[config.mk]
export PLATFORM = ihp-sg13g2
export DESIGN_NAME = oven_zone_thermal
export DESIGN_NICKNAME = d
export VERILOG_FILES = /design/src/rtl/oven_pkg.sv /design/src/rtl/oven_zone.sv /design/src/rtl/oven_zone_thermal.sv
export SDC_FILE = /design/constraint.sdc
export NUM_CORES = 1
export LEC_CHECK = 0
export BUFFER_PORTS_ARGS = -buffer_cell sg13g2_buf_4
export CAP_MARGIN = 10
export CORE_MARGIN = 30
export CORE_UTILIZATION = 27
export DETAILED_ROUTE_END_ITERATION = 7
export GPL_ROUTABILITY_DRIVEN = 0
export PLACE_DENSITY = 0.53
export SYNTH_ARGS = -nofsm -noshare
export SYNTH_HDL_FRONTEND = slang
export SYNTH_SLANG_ARGS = --single-unit
[constraint.sdc]
create_clock -name clk -period 2.8 [get_ports clk]
set_clock_uncertainty 0.2 [all_clocks]
set_input_delay 0.56 -clock clk [delete_from_list [all_inputs] [get_ports clk]]
set_output_delay 0.56 -clock clk [all_outputs]
set_load 0.01 [all_outputs]
[src/rtl/oven_pkg.sv]
// Shared types and default constants for the oven zone thermal model.
package oven_pkg;

  localparam int unsigned TempWDefault   = 10;
  localparam int unsigned AmbientDefault = 65;
  localparam int unsigned TempMaxDefault = 511;

  typedef logic [TempWDefault-1:0] temp_t;
  typedef logic [1:0]              heat_t;

  typedef enum logic [2:0] {
    StIdle,
    StHeating,
    StSettling,
    StReady,
    StCooling
  } zone_state_t;

endpackage

[src/rtl/oven_zone.sv]
// One oven zone: temperature integrator, tolerance-band compare, settle dwell and preheat FSM.
// Over-temperature trip logic is present only when OVERTEMP_TRIP_EN is defined.
module oven_zone
  import oven_pkg::*;
#(
  parameter int unsigned TEMP_W       = TempWDefault,
  parameter int unsigned AMBIENT      = AmbientDefault,
  parameter int unsigned TEMP_MAX     = TempMaxDefault,
  parameter int unsigned TOL          = 2,
  parameter int unsigned SETTLE_TICKS = 4,
  parameter int unsigned COOL_RATE    = 1
`ifdef OVERTEMP_TRIP_EN
  ,
  parameter int unsigned TRIP_LIMIT   = 480
`endif
) (
  input  logic              clk_i,
  input  logic              rst_ni,
  input  logic              tick_i,
  input  logic              enable_i,
  input  logic [TEMP_W-1:0] target_i,
  input  heat_t             heat_i,
  output logic [TEMP_W-1:0] temp_o,
  output logic              preheated_o,
  output logic              fault_o
);

  // Two guard bits keep target+TOL and temp+heat free of overflow.
  localparam int unsigned XW     = TEMP_W + 2;
  localparam int unsigned DwellW = $clog2(SETTLE_TICKS + 1);

  localparam logic [XW-1:0]     AmbX    = XW'(AMBIENT);
  localparam logic [XW-1:0]     MaxX    = XW'(TEMP_MAX);
  localparam logic [XW-1:0]     TolX    = XW'(TOL);
  localparam logic [XW-1:0]     CoolX   = XW'(COOL_RATE);
  localparam logic [XW-1:0]     FloorX  = XW'(AMBIENT + COOL_RATE);
  localparam logic [DwellW:0]   SettleX = (DwellW + 1)'(SETTLE_TICKS);

  zone_state_t       state_q, state_d;
  logic [TEMP_W-1:0] temp_q, temp_d;
  logic [DwellW-1:0] dwell_q, dwell_d;
  logic [DwellW:0]   dwell_inc;
  logic              pre_q, pre_d;

  logic [XW-1:0] temp_x, tgt_x, sum_x, next_x, lo_x, hi_x;
  logic          heat_on, force_cool, in_band;

`ifdef OVERTEMP_TRIP_EN
  localparam logic [XW-1:0] TripX  = XW'(TRIP_LIMIT);
  localparam logic [XW-1:0] ClearX = XW'(AMBIENT + TOL);

  logic fault_q, fault_d, trip;

  assign heat_on    = enable_i && (heat_i != 2'b00) && !fault_q;
  assign trip       = !fault_q && (next_x >= TripX);
  assign force_cool = !enable_i || fault_q || trip;
  assign fault_o    = fault_q;

  // Fault is sticky until the oven is switched off and the zone is back near ambient.
  always_comb begin
    fault_d = fault_q;
    if (tick_i) begin
      if (trip) begin
        fault_d = 1'b1;
      end else if (fault_q && !enable_i && (next_x <= ClearX)) begin
        fault_d = 1'b0;
      end
    end
  end

  always_ff @(posedge clk_i or negedge rst_ni) begin
    if (!rst_ni) begin
      fault_q <= 1'b0;
    end else begin
      fault_q <= fault_d;
    end
  end
`else
  assign heat_on    = enable_i && (heat_i != 2'b00);
  assign force_cool = !enable_i;
  assign fault_o    = 1'b0;
`endif

  always_comb begin
    temp_x = XW'(temp_q);
    tgt_x  = XW'(target_i);
    sum_x  = temp_x + XW'(heat_i);
    if (heat_on) begin
      next_x = (sum_x > MaxX) ? MaxX : sum_x;
    end else begin
      next_x = (temp_x <= FloorX) ? AmbX : temp_x - CoolX;
    end
    lo_x    = (tgt_x > TolX) ? tgt_x - TolX : '0;
    hi_x    = ((tgt_x + TolX) > MaxX) ? MaxX : tgt_x + TolX;
    // A target beyond the ceiling is unreachable even if the clipped band touches it.
    in_band = (tgt_x <= MaxX) && (next_x >= lo_x) && (next_x <= hi_x);
  end

  always_comb begin
    state_d   = state_q;
    temp_d    = temp_q;
    dwell_d   = dwell_q;
    pre_d     = pre_q;
    dwell_inc = {1'b0, dwell_q} + (DwellW + 1)'(1);
    if (tick_i) begin
      temp_d = next_x[TEMP_W-1:0];
      if (force_cool) begin
        pre_d   = 1'b0;
        dwell_d = '0;
        if ((state_q == StIdle || state_q == StCooling) && !enable_i && (next_x == AmbX)) begin
          state_d = StIdle;
        end else begin
          state_d = StCooling;
        end
      end else begin
        unique case (state_q)
          StIdle, StCooling: begin
            state_d = StHeating;
            dwell_d = '0;
          end
          StHeating: begin
            if (in_band) begin
              dwell_d = DwellW'(1);
              if (SETTLE_TICKS <= 1) begin
                state_d = StReady;
                pre_d   = 1'b1;
              end else begin
                state_d = StSettling;
              end
            end
          end
          StSettling: begin
            if (in_band) begin
              dwell_d = dwell_inc[DwellW-1:0];
              if (dwell_inc >= SettleX) begin
                state_d = StReady;
                pre_d   = 1'b1;
              end
            end else begin
              state_d = StHeating;
              dwell_d = '0;
            end
          end
          StReady: begin
            if (!in_band) begin
              state_d = StHeating;
              pre_d   = 1'b0;
              dwell_d = '0;
            end
          end
          default: begin
            state_d = StIdle;
            pre_d   = 1'b0;
            dwell_d = '0;
          end
        endcase
      end
    end
  end

  always_ff @(posedge clk_i or negedge rst_ni) begin
    if (!rst_ni) begin
      state_q <= StIdle;
      temp_q  <= TEMP_W'(AMBIENT);
      dwell_q <= '0;
      pre_q   <= 1'b0;
    end else begin
      state_q <= state_d;
      temp_q  <= temp_d;
      dwell_q <= dwell_d;
      pre_q   <= pre_d;
    end
  end

  assign temp_o      = temp_q;
  assign preheated_o = pre_q;

endmodule

[src/rtl/oven_zone_thermal.sv]
// Multi-zone oven thermal model: tick prescaler, per-zone instances and all-preheated flag.
// Optional over-temperature trip is enabled by defining OVERTEMP_TRIP_EN.
module oven_zone_thermal
  import oven_pkg::*;
#(
  parameter int unsigned ZONES        = 2,
  parameter int unsigned TEMP_W       = TempWDefault,
  parameter int unsigned AMBIENT      = AmbientDefault,
  parameter int unsigned TEMP_MAX     = TempMaxDefault,
  parameter int unsigned TOL          = 2,
  parameter int unsigned TICK_DIV     = 1000,
  parameter int unsigned SETTLE_TICKS = 4,
  parameter int unsigned COOL_RATE    = 1
`ifdef OVERTEMP_TRIP_EN
  ,
  parameter int unsigned TRIP_LIMIT   = 480
`endif
) (
  input  logic                    clk,
  input  logic                    rst_n,
  input  logic                    enable,
  input  logic [ZONES*TEMP_W-1:0] target_temp,
  input  logic [ZONES*2-1:0]      heat,
  output logic [ZONES*TEMP_W-1:0] current_temp,
  output logic [ZONES-1:0]        preheated,
  output logic                    all_preheated,
  output logic                    tick,
  output logic [ZONES-1:0]        fault
);

  localparam int unsigned     CntW    = (TICK_DIV > 1) ? $clog2(TICK_DIV) : 1;
  localparam logic [CntW-1:0] CntLast = CntW'(TICK_DIV - 1);

  logic [CntW-1:0] cnt_q, cnt_d;
  logic            tick_q, tick_d;
  logic            all_q, all_d;

  // tick is registered off the wrap, so zones update on the cycle tick is visible.
  always_comb begin
    tick_d = (cnt_q == CntLast);
    cnt_d  = tick_d ? '0 : cnt_q + CntW'(1);
    all_d  = &preheated;
  end

  always_ff @(posedge clk or negedge rst_n) begin
    if (!rst_n) begin
      cnt_q  <= '0;
      tick_q <= 1'b0;
      all_q  <= 1'b0;
    end else begin
      cnt_q  <= cnt_d;
      tick_q <= tick_d;
      all_q  <= all_d;
    end
  end

  for (genvar z = 0; z < ZONES; z++) begin : g_zone
    oven_zone #(
      .TEMP_W      (TEMP_W),
      .AMBIENT     (AMBIENT),
      .TEMP_MAX    (TEMP_MAX),
      .TOL         (TOL),
      .SETTLE_TICKS(SETTLE_TICKS),
      .COOL_RATE   (COOL_RATE)
`ifdef OVERTEMP_TRIP_EN
      ,
      .TRIP_LIMIT  (TRIP_LIMIT)
`endif
    ) u_zone (
      .clk_i      (clk),
      .rst_ni     (rst_n),
      .tick_i     (tick_q),
      .enable_i   (enable),
      .target_i   (target_temp[z*TEMP_W +: TEMP_W]),
      .heat_i     (heat[z*2 +: 2]),
      .temp_o     (current_temp[z*TEMP_W +: TEMP_W]),
      .preheated_o(preheated[z]),
      .fault_o    (fault[z])
    );
  end

  assign tick          = tick_q;
  assign all_preheated = all_q;

endmodule

==> out/qor_table.md, run 1 <==
| Result | Reported |
| --- | --- |
| Combinational family with the most area after synthesis | simple AND/OR/NAND/NOR gates |
| Critical path capture point | g_zone[0].u_zone.state_q[0] |
| Compound-Gate Fraction of Synth Area | 23.95% |
| Worst Min Path Start | cnt_q[1] |
| Pre-CTS setup slack | -0.1590 ns |
| Area of the core region | 36,020 um2 |
| # DRC | 0 |
| Required @ worst endpoint | 2.65 ns |
| Vias | 6,061 |
| Final critical-path share of the clock period | 95.78% |
| Antenna violation net count after detailed routing | 0 |
| Register area share after synthesis | 22.90% |
| Post-layout util | 31.11% |
| Worst VDD drop | 3.065 mV |
| Critical path origin | heat[0] |
| Most frequent cells in the layout | buf_1, nor2_1, o21ai_1 |
| Area growth from synthesis to final layout | 13.88% |
| Tapcells | 0 |
| Arrival time worst endpoint | 2.54 ns |
| H-tree depth | 3 |
| Synthesized area per cell | 11.97 um2 |
| First-pass iteration count of the detailed router | 4 |
| Synth Warn # | 1 |
| Overall routing resource usage | 5.026% |
| Num Clock Sinks | 46 |
| Transition time of the tightest slew-check pin | 0.5633 ns |
| Largest fanout of any net on the critical path | 7 |
| Setup slack of the most critical reg-to-reg path | 0.19 ns |
| # fillers | 2,525 |
| Per-cell routed wire length | 25.22 um |
| Startpoint Class | input port |
| Initial drt markers | 307 |
| Number of global-route vias before repair | 5,968 |
| R2r worst-path depth | 14 |
| IO Port Bufs | 50 |
| Total clock buffers created by CTS | 9 |
| Final number of max-transition violations | 0 |
| Layout net count | 986 |
| Vias per Instance | 6.320 |
| Final hold violation count | 0 |
| Die Height | 250.9 um |
| Number of synthesized register bits | 46 |
| Pin count of the biggest net entering global routing | 9 |
| Worst min-delay path category | flop to flop |
| Antenna cells | 0 |
| Post-synthesis share of cell area spent on xor and xnor gates | 2.951% |
| Status | finished clean |
| # Max-Cap Violations | 0 |
| Share of final-layout standard cells stronger than drive strength 1 | 10.84% |
| Clock-pin slew of the registers on the worst-case setup and hold paths | 0.03 ns |
| Cell variety after synth | 40 |
| Final setup viols | 0 |
| Congestion Overflow GR | 0 |
| Post-layout min period | 2.682 ns |
| Total routed wirelength | 24.18 mm |
| Kind of capture point of the worst setup path | flop |
| Area fraction in and, or, nand and nor cells after synthesis | 36.24% |
| Maximum buffer depth of the clock tree | 2 |
| Min setup slack post-route | 0.1182 ns |
| Worst setup path category | input port to flop |
| Clock tree from TritonCTS | built |
| Post-route non-filler standard cell count | 959 |
| Fraction of synthesized area in multiplexers | 1.844% |
| Clock insertion delay at the later pin of the skew report | 0.17 ns |
| Synthesized area | 9839 um2 |
| Effective utilization at floorplan | 27.32% |
| Placed cells | 934 |
| Peak clock frequency supported by timing | 0.3729 GHz |
| Horizontal extent of the die | 250.9 um |
| Setup repair after global routing missed its margin | yes |
| Slew headroom | 77.53% |
| Number of core rows | 50 |
| Power density cells | 134.6 nW/um2 |
| Max-fanout violation count | 0 |
| R2r startpoint | g_zone[0].u_zone.temp_o[2] |
| I/O Pins | 53 |
| Flip-flop cell with the highest count after synthesis | dfrbpq_1 |
| First-pass GRT wire length | 37.77 mm |
| Most common cell after layout, fill and taps aside | buf_1 |
| Post-Syn Instances | 822 |
| Die area | 62,950 um2 |
| Lkg Pwr | 1585 nW |
| Buffer type at the clock tree root | buf_8 |
| Initial antenna violation count | 0 |
| FF-to-FF End | g_zone[0].u_zone.state_q[0] |
| HPWL after detailed placement | 19.96 mm |
==> what timing repair did <==
item / CTS / global route
gates resized for setup: 0 / 20
setup endpoints to repair: 0 / 9
hold buffers: 0 / 0
setup buffers: 0 / 14
==> worst max-delay path: stages <==
cell      delay [ns]
buf_16          0.06
o21ai_1         0.15
buf_1           0.12
nor3_1          0.04
a221oi_1        0.16
and4_2          0.26
buf_2           0.11
or4_1           0.08
nand4_1         0.11
o21ai_1         0.11
nand4_1         0.11
a221oi_1        0.16
buf_2           0.13
nand3_1         0.17
o21ai_1         0.15
o21ai_1         0.06
==> logic make-up (layout without fill, tap and decap cells) <==
family | after synthesis | count (layout)
xor gates and xnor gates | 20 | 20
and+or+nand+nor | 390 | 390
buffers and inverters | 126 | 262
muxes | 10 | 10
other | 1 | 2
DFF | 46 | 46
AOI/OAI and AO/OA | 229 | 229
==> per-stage QoR <==
stage          total power, mW  hold WS [ns]  instance area, um2  setup TNS [ns]
3_3_place_gp             1.100       0.07147               10750         -0.7336
2_1_floorplan            1.018       0.05748                9847               0
5_1_grt                  1.567        0.1030               11210        -0.03086
4_1_cts                  1.505       0.08282               10970               0
3_5_place_dp             1.099       0.07265               10750         -0.7090
6_report                 1.508       0.07799               11210               0
==> report_power, final <==
group / internal (mW) / switching (mW)
Combinational: 0.114 / 0.148
Clock: 0.238 / 0.164
Sequential: 0.840 / 0.00263
==> cells in the mapped netlist, types with 19 or more instances <==
master | number | area share [%]
inv_1 | 31 | 1.7
a21oi_1 | 77 | 7.1
nor2_1 | 90 | 6.6
a221oi_1 | 23 | 3.4
nand2b_1 | 28 | 2.6
dfrbpq_1 | 46 | 23
nand3_1 | 33 | 3.0
o21ai_1 | 80 | 7.4
and2_1 | 24 | 2.2
nor3_1 | 30 | 2.8
nand4_1 | 26 | 2.9
buf_2 | 19 | 1.8
buf_1 | 53 | 3.9
nand2_1 | 59 | 4.4
a21o_1 | 30 | 3.9
==> worst min path at each step <==
stage	end	slack [ns]	depth (start not counted)
2_1_floorplan	cnt_q[1]	0.06	1
3_3_place_gp	cnt_q[1]	0.07	1
3_5_place_dp	cnt_q[1]	0.07	1
4_1_cts	cnt_q[2]	0.08	1
5_1_grt	cnt_q[1]	0.10	1
6_report	cnt_q[1]	0.08	1
==> metal layers <==
layer   global-route usage [%]  vias up  routed length, um
Metal1                       -     3189                  -
Metal2                   11.97     2781              12460
Metal3                   8.470       91              11230
Metal4                0.006927        0                490
Metal5                       0        -                  0
==> flip-flops by register name, summed over array words and instances, names as in the netlist <==
signal                     cells
all_preheated                  1
cnt_q                         10
g_zone.u_zone.dwell_q          6
g_zone.u_zone.preheated_o      2
g_zone.u_zone.state_q          6
g_zone.u_zone.temp_o          20
tick                           1
==> cell type report <==
| type | count | area (um2) | area share (%) |
|---|---|---|---|
| clock buffer | 9 | 212.3 | 1.894 |
| clock inverter | 2 | 10.89 | 0.09715 |
| inverter | 33 | 183.3 | 1.635 |
| multi-input combinational | 649 | 6436 | 57.43 |
| sequential | 46 | 2255 | 20.13 |
| tie | 2 | 14.52 | 0.1295 |
| timing repair buffer | 218 | 2094 | 18.69 |
(Power assumes the default switching activity.)
==> run 2, diff against run 1 <==
--- a/config.mk
+++ b/config.mk
@@ -11,6 +11,7 @@
 export CORE_UTILIZATION = 27
 export DETAILED_ROUTE_END_ITERATION = 7
 export GPL_ROUTABILITY_DRIVEN = 0
+export HOLD_SLACK_MARGIN = 0.12
 export PLACE_DENSITY = 0.53
 export SYNTH_ARGS = -nofsm -noshare
 export SYNTH_HDL_FRONTEND = slang
==> run 2 against run 1 <==
Net effect: design area rose by 0.87%; register-to-register slack got worse by 0.02 ns; total power barely moved; cell count rose by 0.63%; first-iteration DRC count rose by 1.6%; combinational power barely moved; fmax rose by 0.26%; die area did not move; wire length rose by 0.39%; critical endpoint unchanged; largest cell class unchanged; largest power group unchanged.
==> out/qor_table.md, run 2 (synthesis results as in run 1) <==
| Result | Reported | vs previous |
| --- | --- | --- |
| Worst VDD drop | 3.065 mV | about the same |
| WHS | 0.1184 ns | was 0.07799 ns |
| Placed cells | 934 | unchanged |
| Area of the core region | 36,020 um2 | unchanged |
| Clock-pin slew of the registers on the worst-case setup and hold paths | 0.03 ns | about the same |
| Total routed wirelength | 24.28 mm | was 24.18 mm |
| Die area | 62,950 um2 | unchanged |
| Power density cells | 133.4 nW/um2 | was 134.6 nW/um2 |
| Max-fanout violation count | 0 | unchanged |
| Clock power frac | 26.8% | was 26.7% |
| First-pass iteration count of the detailed router | 4 | unchanged |
| Part of the power in registers | 55.9% | about the same |
| HPWL after detailed placement | 19.96 mm | unchanged |
| Kind of capture point of the worst setup path | flop | unchanged |
| Effective utilization at floorplan | 27.32% | unchanged |
| Length of routed Metal4 wiring | 584 um | was 490 um |
| Layout net count | 992 | was 986 |
| Required @ worst endpoint | 2.65 ns | about the same |
| Worst min-delay path category | flop to flop | unchanged |
| Largest fanout of any net on the critical path | 7 | unchanged |
| Peak clock frequency supported by timing | 0.3739 GHz | was 0.3729 GHz |
| Metal2 Routed Length | 12.39 mm | was 12.46 mm |
| Most frequent cells in the layout | buf_1, nor2_1, o21ai_1 | unchanged |
| Setup tns final | 0 ns | unchanged |
| Total clock buffers created by CTS | 9 | unchanged |
| Number of core rows | 50 | unchanged |
| Die Height | 250.9 um | unchanged |
| Vias | 6,088 | was 6,061 |
| Worst setup path category | input port to flop | unchanged |
| Lkg Pwr | 1580 nW | was 1585 nW |
| Initial drt markers | 312 | was 307 |
| Transition time of the tightest slew-check pin | 0.5672 ns | was 0.5633 ns |
| Per-cell routed wire length | 25.16 um | was 25.22 um |
| Antenna cells | 0 | unchanged |
| Post-layout util | 31.39% | was 31.11% |
| # Max-Cap Violations | 0 | unchanged |
| Slew headroom | 77.38% | was 77.53% |
| Area growth from synthesis to final layout | 14.88% | was 13.88% |
| Net switching power figure | 0.3149 mW | was 0.3147 mW |
| Tapcells | 0 | unchanged |
| Clock insertion delay at the later pin of the skew report | 0.17 ns | about the same |
| Final critical-path share of the clock period | 95.53% | was 95.78% |
| Arrival time worst endpoint | 2.53 ns | was 2.54 ns |
| Switching part of the total | 20.88% | was 20.86% |
| Share of final-layout standard cells stronger than drive strength 1 | 10.78% | was 10.84% |
| Flip-flop count of the largest register after layout | 20 | unchanged |
| Pin count of the biggest net entering global routing | 9 | unchanged |
| Horizontal extent of the die | 250.9 um | unchanged |
| Final setup viols | 0 | unchanged |
| # DRC | 0 | unchanged |
| IO Port Bufs | 50 | unchanged |
| PnR Total Power | 1.508 mW | about the same |
| Overall routing resource usage | 5.041% | was 5.026% |
| Clock tree from TritonCTS | built | unchanged |
| Area of the multi-input gates | 6436 um2 | unchanged |
| Logic pwr share | 17.4% | about the same |
| Startpoint Class | input port | unchanged |
| Post-layout min period | 2.675 ns | was 2.682 ns |
| Most common cell after layout, fill and taps aside | buf_1 | unchanged |
| Number of global-route vias before repair | 5,996 | was 5,968 |
| Post-route non-filler standard cell count | 965 | was 959 |
| Status | finished clean | unchanged |
| # fillers | 2,525 | unchanged |
| Pint | 1.192 mW | unchanged |
| Routed wl Metal3 | 11.31 mm | was 11.23 mm |
| H-tree depth | 3 | unchanged |
| Buffer type at the clock tree root | buf_8 | unchanged |
| Setup repair after global routing missed its margin | yes | unchanged |
| Final hold violation count | 0 | unchanged |
| Antenna violation net count after detailed routing | 0 | unchanged |
| Maximum buffer depth of the clock tree | 2 | unchanged |
| Min setup slack post-route | 0.1251 ns | was 0.1182 ns |
| Final number of max-transition violations | 0 | unchanged |
| Initial antenna violation count | 0 | unchanged |
| Cell area reported after detailed placement | 10,750 um2 | unchanged |
| Pre-CTS setup slack | -0.1590 ns | unchanged |
| Congestion Overflow GR | 0 | unchanged |
| First-pass GRT wire length | 37.91 mm | was 37.77 mm |
| I/O Pins | 53 | unchanged |
| Final Cell Area | 11,300 um2 | was 11,210 um2 |
| Area of all sequential standard cells | 2255 um2 | unchanged |
| Num Clock Sinks | 46 | unchanged |
| Vias per Instance | 6.309 | was 6.320 |
==> run 2: what timing repair did <==
action	CTS	global route
resized for setup	0	20
endpoints found under the hold margin	4	0
setup buffers	0	14
hold buffers	6	0
endpoints found under the setup margin	0	9
==> run 2: worst max-delay path: stages <==
cell and delay, ns:
buf_16 0.06, o21ai_1 0.15, buf_1 0.12, nor3_1 0.04
a221oi_1 0.16, and4_2 0.25, buf_2 0.11, or4_1 0.08
nand4_1 0.11, o21ai_1 0.11, nand4_1 0.11, a221oi_1 0.16
buf_2 0.13, nand3_1 0.17, o21ai_1 0.14, o21ai_1 0.06
==> run 2: path summary, 6_finish.rpt <==
kind                                         startpoint                          end  slack (ns)  depth (start not counted)
setup / recovery                                heat[0]  g_zone[0].u_zone.state_q[0]        0.13                         16
hold / removal             g_zone[0].u_zone.preheated_o                all_preheated        0.12                          1
setup reg to reg             g_zone[1].u_zone.temp_o[2]  g_zone[1].u_zone.dwell_q[1]        0.17                         14
hold reg to reg            g_zone[0].u_zone.preheated_o                all_preheated        0.12                          1
max in group asynchronous                         rst_n   g_zone[1].u_zone.temp_o[1]        1.47                          3
min in group asynchronous                         rst_n                     cnt_q[1]        0.38                          1
==> run 2: metal layers <==
metal | global-route usage [%] | vias up | part of all wire, %
Metal1 | - | 3202 | -
Metal2 | 12.01 | 2783 | 51
Metal3 | 8.492 | 103 | 47
Metal4 | 0.006927 | 0 | 2.4
Metal5 | 0 | - | 0
==> run 2: final cells by class <==
cell class	instances	area share, %
clock inverter	2	0.09631
clock buffer	9	1.878
multi-input combinational	649	56.93
timing repair buffer	224	19.39
inverter	33	1.621
tie	2	0.1284
sequential	46	19.95
==> run 2: power by group through the flow <==
stage	registers, mW	clock network, mW	logic (mW)
CTS	0.842	0.412	0.251
detailed placement	0.850	0	0.250
floorplan	0.848	0	0.170
finish	0.843	0.404	0.262
global route	0.843	0.434	0.291
global placement	0.850	0	0.250
